`src/rtl/lsu_ctrl.sv`:
```
// Load/store controller: turns one execute-stage request into a single word-memory access
// with byte-lane strobes, and aligns/extends load data coming back one cycle after mem_re.
module lsu_ctrl #(
    parameter int unsigned bit_size = 32
) (
    input  logic                clk,
    input  logic                rst,
    input  logic                start,
    input  logic                is_load,
    input  logic [2:0]          funct3,
    input  logic [bit_size-1:0] addr,
    input  logic [bit_size-1:0] wdata,
    output logic                busy,
    output logic                done,
    output logic                err,
    output logic [bit_size-1:0] rdata,
    output logic [bit_size-1:0] mem_addr,
    output logic [bit_size-1:0] mem_wdata,
    output logic [3:0]          mem_we,
    output logic                mem_re,
    input  logic [bit_size-1:0] mem_rdata
);

    typedef enum logic [2:0] {StIdle, StStReq, StLdReq, StLdWait, StDone} state_e;

    state_e              state_q, state_d;
    logic [2:0]          funct3_q, funct3_d;
    logic [bit_size-1:0] addr_q, addr_d;
    logic                bad_q, bad_d;
    logic [bit_size-1:0] rdata_q, rdata_d;
    logic                busy_q, busy_d;
    logic                done_q, done_d;
    logic                err_q, err_d;
    logic                mem_re_q, mem_re_d;
    logic [3:0]          mem_we_q, mem_we_d;
    logic [bit_size-1:0] mem_wdata_q, mem_wdata_d;
    logic [bit_size-1:0] shifted;

    // Misaligned halfword/word, unknown funct3, or an unsigned (load-only) store.
    function automatic logic illegal(input logic ld, input logic [2:0] f, input logic [1:0] o);
        logic bad;
        case (f)
            3'b000:  bad = 1'b0;
            3'b001:  bad = o[0];
            3'b010:  bad = (o != 2'b00);
            3'b100:  bad = !ld;
            3'b101:  bad = !ld || o[0];
            default: bad = 1'b1;
        endcase
        return bad;
    endfunction

    // Next state, request latching, load extraction, and next values of the registered outputs.
    always_comb begin
        state_d  = state_q;
        funct3_d = funct3_q;
        addr_d   = addr_q;
        bad_d    = bad_q;
        rdata_d  = rdata_q;
        shifted  = mem_rdata >> {addr_q[1:0], 3'b000};

        case (state_q)
            StIdle: begin
                if (start) begin
                    funct3_d = funct3;
                    addr_d   = addr;
                    bad_d    = illegal(is_load, funct3, addr[1:0]);
                    if (bad_d)        state_d = StDone;
                    else if (is_load) state_d = StLdReq;
                    else              state_d = StStReq;
                end
            end
            StStReq: state_d = StDone;
            StLdReq: state_d = StLdWait;
            StLdWait: begin
                case (funct3_q)
                    3'b000:  rdata_d = {{(bit_size-8){shifted[7]}}, shifted[7:0]};
                    3'b001:  rdata_d = {{(bit_size-16){shifted[15]}}, shifted[15:0]};
                    3'b100:  rdata_d = {{(bit_size-8){1'b0}}, shifted[7:0]};
                    3'b101:  rdata_d = {{(bit_size-16){1'b0}}, shifted[15:0]};
                    default: rdata_d = mem_rdata;
                endcase
                state_d = StDone;
            end
            StDone:  state_d = StIdle;
            default: state_d = StIdle;
        endcase

        // Outputs are registered, so they are derived from the state being entered.
        busy_d      = (state_d != StIdle);
        done_d      = (state_d == StDone);
        err_d       = done_d && bad_d;
        mem_re_d    = (state_d == StLdReq);
        mem_we_d    = 4'b0000;
        mem_wdata_d = '0;
        if (state_d == StStReq) begin
            case (funct3_d[1:0])
                2'b00: begin
                    mem_we_d    = 4'b0001 << addr_d[1:0];
                    mem_wdata_d = {4{wdata[7:0]}};
                end
                2'b01: begin
                    mem_we_d    = 4'b0011 << addr_d[1:0];
                    mem_wdata_d = {2{wdata[15:0]}};
                end
                default: begin
                    mem_we_d    = 4'b1111;
                    mem_wdata_d = wdata;
                end
            endcase
        end
    end

    // State and output registers with synchronous reset.
    always_ff @(posedge clk) begin
        if (rst) begin
            state_q     <= StIdle;
            funct3_q    <= 3'b000;
            addr_q      <= '0;
            bad_q       <= 1'b0;
            rdata_q     <= '0;
            busy_q      <= 1'b0;
            done_q      <= 1'b0;
            err_q       <= 1'b0;
            mem_re_q    <= 1'b0;
            mem_we_q    <= 4'b0000;
            mem_wdata_q <= '0;
        end else begin
            state_q     <= state_d;
            funct3_q    <= funct3_d;
            addr_q      <= addr_d;
            bad_q       <= bad_d;
            rdata_q     <= rdata_d;
            busy_q      <= busy_d;
            done_q      <= done_d;
            err_q       <= err_d;
            mem_re_q    <= mem_re_d;
            mem_we_q    <= mem_we_d;
            mem_wdata_q <= mem_wdata_d;
        end
    end

    assign busy      = busy_q;
    assign done      = done_q;
    assign err       = err_q;
    assign rdata     = rdata_q;
    assign mem_re    = mem_re_q;
    assign mem_we    = mem_we_q;
    assign mem_wdata = mem_wdata_q;
    assign mem_addr  = {2'b00, addr_q[bit_size-1:2]};

endmodule
```
`config.mk`:
```
export PLATFORM = ihp-sg13g2
export DESIGN_NAME = lsu_ctrl
export DESIGN_NICKNAME = d
export VERILOG_FILES = /design/src/rtl/lsu_ctrl.sv
export SDC_FILE = /design/constraint.sdc
export NUM_CORES = 1
export LEC_CHECK = 0
export BUFFER_PORTS_ARGS = -buffer_cell sg13g2_buf_4
export CORE_MARGIN = 22
export CORE_UTILIZATION = 30
export CTS_CLUSTER_SIZE = 4
export DETAILED_ROUTE_END_ITERATION = 16
export PLACE_DENSITY = 0.63
export REMOVE_ABC_BUFFERS = 1
export SLEW_MARGIN = 20
export SYNTH_ARGS = -nofsm -noshare
export SYNTH_HDL_FRONTEND = slang
export SYNTH_SLANG_ARGS = --single-unit
```
`constraint.sdc`:
```
create_clock -name clk -period 2 [get_ports clk]
set_input_delay 0.4 -clock clk [delete_from_list [all_inputs] [get_ports clk]]
set_output_delay 0.4 -clock clk [all_outputs]
set_load 0.1 [all_outputs]
```
==> results of run 1 <==
==> placed cells by master (no fill, tap or decap), types with 3 or more instances in the layout <==
cell / synthesis / routed
and2_1: 23 / 23
nor2_1: 32 / 32
nor2b_1: 10 / 10
buf_4: 1 / 204
o21ai_1: 3 / 3
inv_1: 42 / 44
buf_1: 66 / 57
nor3_1: 25 / 25
mux2_1: 30 / 30
buf_16: 1 / 16
dfrbpq_1: 110 / 110
a21oi_1: 59 / 59
nand2b_1: 5 / 5
a221oi_1: 41 / 41
a21o_1: 3 / 3
nand2_1: 109 / 109
a22oi_1: 9 / 9
nand3_1: 3 / 3
tiehi: 1 / 110
==> final cells by class <==
| type | instances | area share |
|---|---|---|
| Clock buffer | 17 | 0.05274 |
| Tie cell | 112 | 0.05721 |
| Timing Repair Buffer | 262 | 0.2382 |
| Inverter | 42 | 0.01609 |
| Sequential cell | 110 | 0.3793 |
| Multi-Input combinational cell | 365 | 0.2558 |
| Clock inverter | 2 | 0.0007662 |
==> cell families after synthesis <==
group,Yosys count
other,2
multiplexers,30
AND/OR/NAND/NOR,219
flip-flops,110
AO/OA/AOI/OAI,116
buffers and inverters,121
==> path summary, 6_finish.rpt <==
| kind | cells after the start | end | start |
|---|---|---|---|
| worst max-delay path | 6 | mem_wdata[17] | state_q[2] |
| worst min-delay path | 2 | mem_wdata[6] | wdata[6] |
| worst max register to register | 6 | mem_wdata[17] | state_q[2] |
| worst min register to register | 2 | addr_q[19] | addr_q[19] |
==> registers in the layout (all words and copies together) (netlist names) <==
register and flops:
bad_q 1, state_q 3, addr_q 32, rdata 32
busy 1, mem_wdata 32, funct3_q 3, mem_we 4
mem_re 1, err 1
==> per-layer routing <==
layer | vias up | part of all wire
Metal1 | 2585 | -
Metal2 | 2084 | 0.53
Metal3 | 58 | 0.45
Metal4 | 0 | 0.020
Metal5 | - | 0
==> where the power goes <==
| part | internal (mW) | switching (mW) |
|---|---|---|
| logic | 0.290 | 0.494 |
| registers | 3.07 | 0.0282 |
| clock network | 1.20 | 0.625 |
| total | 4.56 | 1.15 |
==> through the flow <==
step / power [mW] / TNS, ps / setup slack (ps) / util / cell area, um^2
2_1_floorplan: 3.597 / -70050 / -1381 / - / 10060
3_3_place_gp: 3.907 / 0 / 210.5 / 0.4172 / 13450
3_5_place_dp: 3.913 / 0 / 151.4 / 0.4172 / 13450
4_1_cts: 5.761 / 0 / 431.9 / 0.4408 / 14210
5_1_grt: 5.903 / 0 / 272.2 / 0.4408 / 14210
6_report: 5.709 / 0 / 473.0 / 0.4408 / 14210
==> flow_metrics.env, run 1 <==
export IMPL_status="finished, violations left"
export IMPL_violations="max-fanout violations"
export IMPL_grt_antenna_before_repair=0
export IMPL_worst_pin_slew_ps=418.4
export IMPL_dieArea_mm2=0.05106
export IMPL_wirelength_metal2_um=13530
export IMPL_ys_ff_latch=110
export IMPL_vias=4727
export IMPL_path_buf_inv=2
export IMPL_cts_tree="built"
export IMPL_yosysSeqAreaShare=0.5425
export IMPL_synth_comb_area_leader="simple AND/OR/NAND/NOR gates"
export IMPL_rsz0062_at_grt="false"
export IMPL_finalNonFillerCells=910
export IMPL_routedWlPerCell_um=28.31
export IMPL_drtPass1Iterations=4
export IMPL_crit_required_ps=2170
export IMPL_yosysMostFrequentCell="dfrbpq_1"
export IMPL_cp_cell_sequence="nor4_1, buf_1, mux2_1, buf_1, nand2_1, a21oi_1"
export IMPL_synth_compound_area_share=0.1317
export IMPL_insertion_delay_ps=300
export IMPL_first_global_vias=5196
export IMPL_start_util=0.3082
export IMPL_report_final_hold_viol_count=0
export IMPL_fill_cells=1993
export IMPL_synth_mux_area_frac=0.05480
export IMPL_layout_area_overhead_vs_synth_pct=43.03
export IMPL_ctsResizeCount=0
export IMPL_critPathCaptureType="register"
export IMPL_antenna_left=0
export IMPL_fin_nets=1013
export IMPL_wl_metal4_um=525
export IMPL_ys_warn_count=1
export IMPL_drive_gt1_frac=0.2495
export IMPL_tap_cells=0
export IMPL_synth_top_cells_by_count="110 x dfrbpq_1, 109 x nand2_1, 66 x buf_1"
export IMPL_synth_top_area_frac=0.5425
export IMPL_metal2_usage=0.1688
export IMPL_fp_dieW_um=226.0
export IMPL_cts_setup_buffers=0
export IMPL_path_clk_slew_ps=30
export IMPL_hold_worst_slack_ps=257.3
export IMPL_viasPerCell=5.195
export IMPL_avgSynthCellArea_um2=16.61
export IMPL_max_freq_mhz=654.9
export IMPL_metal4_usage=0
export IMPL_synth_cells=598
export IMPL_drt_total_wl_um=25760
export IMPL_synth_top_area_cell="dfrbpq_1"
export IMPL_synth_xor_area_share=0
export IMPL_track_usage=0.06835
export IMPL_clockBufferDepth=2
export IMPL_grt_pass1_wl_um=38250
export IMPL_cts_htree_levels=4
export IMPL_place_port_buffers=204
export IMPL_grt_max_degree=17
export IMPL_rows=47
export IMPL_setup_viol_count_final=0
export IMPL_cts_sinks=110
export IMPL_critPathArrivalTime_ps=1700
export IMPL_finalCritPeriodShare=0.7635
export IMPL_netlist_top_cells_area="dfrbpq_1 54%, nand2_1 8.0%, a221oi_1 6.0%, mux2_1 5.5%, a21oi_1 5.4%"
export IMPL_finalMaxSlewViolations=0
export IMPL_r2r_slack_ps=470
export IMPL_crit_slowest_cell="nor4_1"
export IMPL_gp_congestion=0.5715
export IMPL_critical_path_class="register to register"
export IMPL_placed_cells=891
export IMPL_dr_wl_metal3_um=11700
export IMPL_synth_simple_gate_area_frac=0.1794
export IMPL_drv_fanout=1
export IMPL_core_area_mm2=0.03223
export IMPL_die_h_um=226.0
export IMPL_max_slew_margin_rel=0.8331
export IMPL_cp_top_family="simple AND/OR/NAND/NOR gates"
export IMPL_dp_hpwl_um=21380
export IMPL_use_metal3=0.1108
export IMPL_io_pins=207
export IMPL_postCtsHoldBufs=0
export IMPL_hp_class="input port to register"
export IMPL_critPathMaxFanout=8
export IMPL_ff_latch_area_mm2=0.005389
export IMPL_crit_top_cell="buf_1"
export IMPL_p_per_area_mw_per_mm2=401.8
export IMPL_clock_skew_ps=2.686
export IMPL_p_leak_nw=1216
export IMPL_drt_iter0_markers=255
export IMPL_maxCapViolations=0
export IMPL_drc=0
export IMPL_start_kind="register"
export IMPL_numCtsBuffers=17
export IMPL_yosysUniqueCellTypes=32
export IMPL_top_usage_layer="Metal2"
export IMPL_min_period_ps=1527
export IMPL_root_buffer="buf_8"
export IMPL_ys_flop_type="dfrbpq_1"
export IMPL_cp_slowest_stage_delay_ps=380
export IMPL_grt_overflow_total=0
export IMPL_ir_drop_mv=4.030
export IMPL_n_antenna_cell=0
export IMPL_synth_area_mm2=0.009934
export IMPL_multiInputGateArea_mm2=0.003634
No activity file was read; power rests on OpenSTA's default activity.
==> inputs of run 2 (changes only) <==
==> constraint.sdc (replaced) <==
create_clock -name clk -period 1.5 [get_ports clk]
set_input_delay 0.3 -clock clk [delete_from_list [all_inputs] [get_ports clk]]
set_output_delay 0.3 -clock clk [all_outputs]
set_load 0.1 [all_outputs]
==> flow_metrics.env, run 2 (synthesis gave the netlist of run 1 again) <==
export IMPL_status="finished, violations left"
export IMPL_violations="max-fanout violations"
export IMPL_track_usage=0.06971
export IMPL_tap_cells=0
export IMPL_finalCritPeriodShare=0.8621
export IMPL_clock_skew_ps=3.202
export IMPL_max_slew_margin_rel=0.8848
export IMPL_crit_top_cell="buf_2"
export IMPL_p_leak_nw=1220
export IMPL_crit_required_ps=1680
export IMPL_worst_pin_slew_ps=288.8
export IMPL_internal_power_mw=6.111
export IMPL_comb_power_share=0.142
export IMPL_final_cell_mix="207 x buf_4, 110 x dfrbpq_1, 110 x tiehi"
export IMPL_max_freq_mhz=773.3
export IMPL_finalMaxSlewViolations=0
export IMPL_final_common_cell="buf_4"
export IMPL_drt_iter0_markers=193
export IMPL_insertion_delay_ps=300
export IMPL_crit_slowest_cell="mux2_1"
export IMPL_rsz0062_at_grt="false"
export IMPL_min_to="mem_wdata[1]"
export IMPL_n_antenna_cell=0
export IMPL_r2r_slack_ps=210
export IMPL_place_port_buffers=204
export IMPL_fill_cells=1936
export IMPL_start_util=0.3082
export IMPL_maxCapViolations=0
export IMPL_placed_cells=900
export IMPL_cts_sinks=110
export IMPL_clockBufferDepth=2
export IMPL_cp_top_family="buffers and inverters"
export IMPL_finalNonFillerCells=919
export IMPL_die_h_um=226.0
export IMPL_dieArea_mm2=0.05106
export IMPL_viasPerCell=5.289
export IMPL_vias=4861
export IMPL_grt_max_degree=17
export IMPL_wl_metal4_um=218
export IMPL_p_sw_mw=1.542
export IMPL_drv_fanout=1
export IMPL_critical_path_class="register to register"
export IMPL_p_seq_frac=0.539
export IMPL_wirelength_metal2_um=13840
export IMPL_dr_wl_metal3_um=11910
export IMPL_tns_ps=0
export IMPL_rows=47
export IMPL_cts_htree_levels=4
export IMPL_start_kind="register"
export IMPL_root_buffer="buf_8"
export IMPL_drc=0
export IMPL_critPathMaxFanout=8
export IMPL_drtPass1Iterations=4
export IMPL_antenna_left=0
export IMPL_first_global_vias=5377
export IMPL_fp_dieW_um=226.0
export IMPL_reg2reg_from="state_q[2]"
export IMPL_p_per_area_mw_per_mm2=532.5
export IMPL_postCtsHoldBufs=0
export IMPL_p_clk_frac=0.319
export IMPL_critPathCaptureType="register"
export IMPL_numCtsBuffers=17
export IMPL_setup_viol_count_final=0
export IMPL_layout_area_overhead_vs_synth_pct=44.71
export IMPL_core_area_mm2=0.03223
export IMPL_min_period_ps=1293
export IMPL_rr_endpoint="mem_wdata[20]"
export IMPL_cts_tree="built"
export IMPL_hp_class="input port to register"
export IMPL_routedWlPerCell_um=28.27
export IMPL_grt_antenna_before_repair=0
export IMPL_holdPathStages=2
export IMPL_cp_cell_sequence="nor4_1, buf_2, buf_2, mux2_1, buf_8, nand2_1, a21oi_1"
export IMPL_grt_overflow_total=0
export IMPL_report_final_hold_viol_count=0
export IMPL_r2r_cells=7
export IMPL_fin_nets=1022
export IMPL_gp_congestion=0.5743
export IMPL_ctsResizeCount=0
export IMPL_path_clk_slew_ps=30
export IMPL_ir_drop_mv=8.450
export IMPL_drive_gt1_frac=0.2633
export IMPL_power_switching_fraction=0.2014
export IMPL_cp_slowest_stage_delay_ps=230
export IMPL_grt_pass1_wl_um=39190
export IMPL_worstHoldStart="wdata[1]"
export IMPL_critPathArrivalTime_ps=1470
export IMPL_cts_setup_buffers=0
export IMPL_drt_total_wl_um=25980
export IMPL_dp_hpwl_um=21630
export IMPL_io_pins=207
export IMPL_path_buf_inv=3
-- run 2: worst max path at each step --
stage	cells after the start	endpoint	slack (ps)	startpoint
6_report	7	mem_wdata[20]	210	state_q[2]
5_1_grt	6	mem_wdata[24]	100	state_q[2]
4_1_cts	7	mem_wdata[20]	200	state_q[2]
3_5_place_dp	9	mem_wdata[20]	20	start
3_3_place_gp	8	mem_wdata[27]	50	start
2_1_floorplan	4	mem_wdata[24]	-1880	state_q[2]
-- run 2: layout make-up --
cell class	instances	area (um^2)	area share
multi-input combinational	365	3634	0.2528
sequential	110	5389	0.3749
timing repair buffer	271	3551	0.2470
inverter	42	228.6	0.01590
tie	112	812.9	0.05654
clock buffer	17	749.3	0.05213
clock inverter	2	10.89	0.0007573
-- run 2: power by group through the flow --
stage,clock (mW),sequential (mW),combinational [mW]
final,2.44,4.13,1.09
after global routing,2.62,4.13,1.17
after CTS,2.52,4.13,1.09
after detailed placement,0,4.17,1.09
after global placement,0,4.16,1.08
after floorplan,0,4.45,0.345
-- run 2: through the flow --
| stage | setup WS (ps) | total power, mW | utilization | hold WS, ps | cell area, um^2 |
|---|---|---|---|---|---|
| after floorplan | -1881 | 4.796 | - | 269.9 | 10060 |
| after global placement | 51.08 | 5.247 | 0.4224 | 289.1 | 13620 |
| after detailed placement | 20.27 | 5.256 | 0.4224 | 292.7 | 13620 |
| after CTS | 199.5 | 7.736 | 0.4460 | 128.8 | 14380 |
| after global routing | 102.2 | 7.927 | 0.4460 | 121.6 | 14380 |
| final | 206.9 | 7.655 | 0.4460 | 157.2 | 14380 |
-- run 2: per-layer routing --
| metal | track usage | part of all wire | vias to the layer above |
|---|---|---|---|
| Metal5 | 0 | 0.00050 | - |
| Metal4 | 0 | 0.0084 | 4 |
| Metal2 | 0.1706 | 0.53 | 2202 |
| Metal1 | - | - | 2603 |
| Metal3 | 0.1143 | 0.46 | 52 |
==> inputs of run 3 (changes only) <==
==> constraint.sdc (replaced) <==
create_clock -name clk -period 1.6 [get_ports clk]
set_input_delay 0.32 -clock clk [delete_from_list [all_inputs] [get_ports clk]]
set_output_delay 0.32 -clock clk [all_outputs]
set_load 0.1 [all_outputs]
==> flow_metrics.env, run 3 (synthesis gave the netlist of run 1 again) <==
export IMPL_rr_endpoint="mem_wdata[18]"
export IMPL_max_freq_mhz=732.3
export IMPL_n_antenna_cell=0
export IMPL_drt_iter0_markers=163
export IMPL_holdPathStages=2
export IMPL_crit_required_ps=1780
export IMPL_place_port_buffers=204
export IMPL_multiInputGateArea_mm2=0.003634
export IMPL_drive_gt1_frac=0.2615
export IMPL_ctsResizeCount=0
export IMPL_layout_area_overhead_vs_synth_pct=43.65
export IMPL_setup_viol_count_final=0
export IMPL_reg2reg_from="state_q[0]"
export IMPL_start_util=0.3082
export IMPL_critPathCaptureType="register"
export IMPL_antenna_left=0
export IMPL_clock_skew_ps=2.086
export IMPL_rsz0062_at_grt="false"
export IMPL_io_pins=207
export IMPL_r2r_slack_ps=230
export IMPL_critPathMaxFanout=8
export IMPL_wl_metal4_um=269
export IMPL_dp_hpwl_um=21420
export IMPL_hold_worst_slack_ps=177.1
export IMPL_p_per_area_mw_per_mm2=501.7
export IMPL_violations="max-fanout violations"
export IMPL_ff_latch_area_mm2=0.005389
export IMPL_fill_cells=1980
export IMPL_clockBufferDepth=2
export IMPL_track_usage=0.06810
export IMPL_report_final_hold_viol_count=0
export IMPL_path_clk_slew_ps=30
export IMPL_dr_wl_metal3_um=11910
export IMPL_final_cell_area_mm2=0.01427
export IMPL_drv_fanout=1
export IMPL_tap_cells=0
export IMPL_ir_drop_mv=8.556
export IMPL_p_leak_nw=1215
export IMPL_r2r_cells=7
export IMPL_tns_ps=0
export IMPL_finalMaxSlewViolations=0
export IMPL_grt_pass1_wl_um=37520
export IMPL_viasPerCell=5.220
export IMPL_insertion_delay_ps=300
export IMPL_root_buffer="buf_8"
export IMPL_fin_nets=1017
export IMPL_cts_sinks=110
export IMPL_cts_htree_levels=4
export IMPL_grt_overflow_total=0
export IMPL_start_kind="register"
export IMPL_final_setup_worst_slack_ps=234.5
export IMPL_p_clk_frac=0.321
export IMPL_min_to="mem_wdata[5]"
export IMPL_status="finished, violations left"
export IMPL_routedWlPerCell_um=28.32
export IMPL_maxCapViolations=0
export IMPL_dpl_cell_area_mm2=0.01351
export IMPL_power_switching_fraction=0.2022
export IMPL_rows=47
export IMPL_p_seq_frac=0.541
export IMPL_finalCritPeriodShare=0.8535
export IMPL_comb_power_share=0.138
export IMPL_dp_slack_ps=24.97
export IMPL_cts_setup_buffers=0
export IMPL_grt_max_degree=17
export IMPL_core_area_mm2=0.03223
export IMPL_min_period_ps=1366
export IMPL_dieArea_mm2=0.05106
export IMPL_drt_total_wl_um=25890
export IMPL_dr_max_layer_used="Metal4"
export IMPL_critical_path_class="register to register"
export IMPL_worst_pin_slew_ps=302.4
export IMPL_wirelength_metal2_um=13710
export IMPL_cts_tree="built"
export IMPL_grt_antenna_before_repair=0
export IMPL_postCtsHoldBufs=0
export IMPL_final_cell_mix="206 x buf_4, 110 x dfrbpq_1, 110 x tiehi"
export IMPL_numCtsBuffers=17
export IMPL_max_slew_margin_rel=0.8794
export IMPL_critPathArrivalTime_ps=1550
export IMPL_p_sw_mw=1.448
export IMPL_fp_dieW_um=226.0
export IMPL_internal_power_mw=5.711
export IMPL_gp_congestion=0.5714
export IMPL_hp_class="input port to register"
export IMPL_drtPass1Iterations=4
export IMPL_die_h_um=226.0
export IMPL_vias=4771
export IMPL_worstHoldStart="wdata[5]"
export IMPL_first_global_vias=5030
export IMPL_drc=0
export IMPL_final_common_cell="buf_4"
==> run 3: worst max path at each step <==
stage | startpoint | slack (ps) | cells past startpoint | to
final | state_q[0] | 230 | 7 | mem_wdata[18]
after global routing | state_q[0] | 80 | 7 | mem_wdata[18]
after CTS | state_q[0] | 210 | 7 | mem_wdata[21]
after detailed placement | start | 20 | 9 | mem_wdata[23]
after global placement | start | 80 | 9 | mem_wdata[23]
after floorplan | state_q[2] | -1780 | 4 | mem_wdata[24]
==> run 3: cell type report <==
type	instances	area share
clock buffer	17	0.05251
tie	112	0.05696
multi-input combinational	365	0.2547
clock inverter	2	0.0007629
inverter	42	0.01602
sequential	110	0.3776
timing repair buffer	266	0.2414
==> run 3: worst max-delay path, cell delays in order, from the launching register on <==
cell	delay (ps)
dfrbpq_1	200
nor4_1	210
buf_2	160
buf_1	180
mux2_1	240
buf_2	140
nand2_1	50
a21oi_1	60
==> run 3: stage by stage <==
step / cells / power, mW / utilization
after detailed placement: 895 / 4.900 / 0.4191
after floorplan: 629 / 4.496 / -
after global placement: 895 / 4.895 / 0.4191
after CTS: 914 / 7.220 / 0.4427
after global routing: 914 / 7.403 / 0.4427
final: 914 / 7.159 / 0.4427
==> run 3: power groups by stage <==
| stage | Clock, mW | Combinational (mW) | Sequential (mW) |
|---|---|---|---|
| final | 2.30 | 0.989 | 3.87 |
| after detailed placement | 0 | 0.991 | 3.91 |
| after floorplan | 0 | 0.323 | 4.17 |
| after CTS | 2.35 | 0.993 | 3.87 |
| after global routing | 2.46 | 1.06 | 3.88 |
| after global placement | 0 | 0.988 | 3.91 |
==> run 3: layer usage <==
metal / up-vias / GRT usage
Metal5: - / 0
Metal4: 0 / 0
Metal3: 42 / 0.1105
Metal2: 2133 / 0.1680
Metal1: 2596 / -
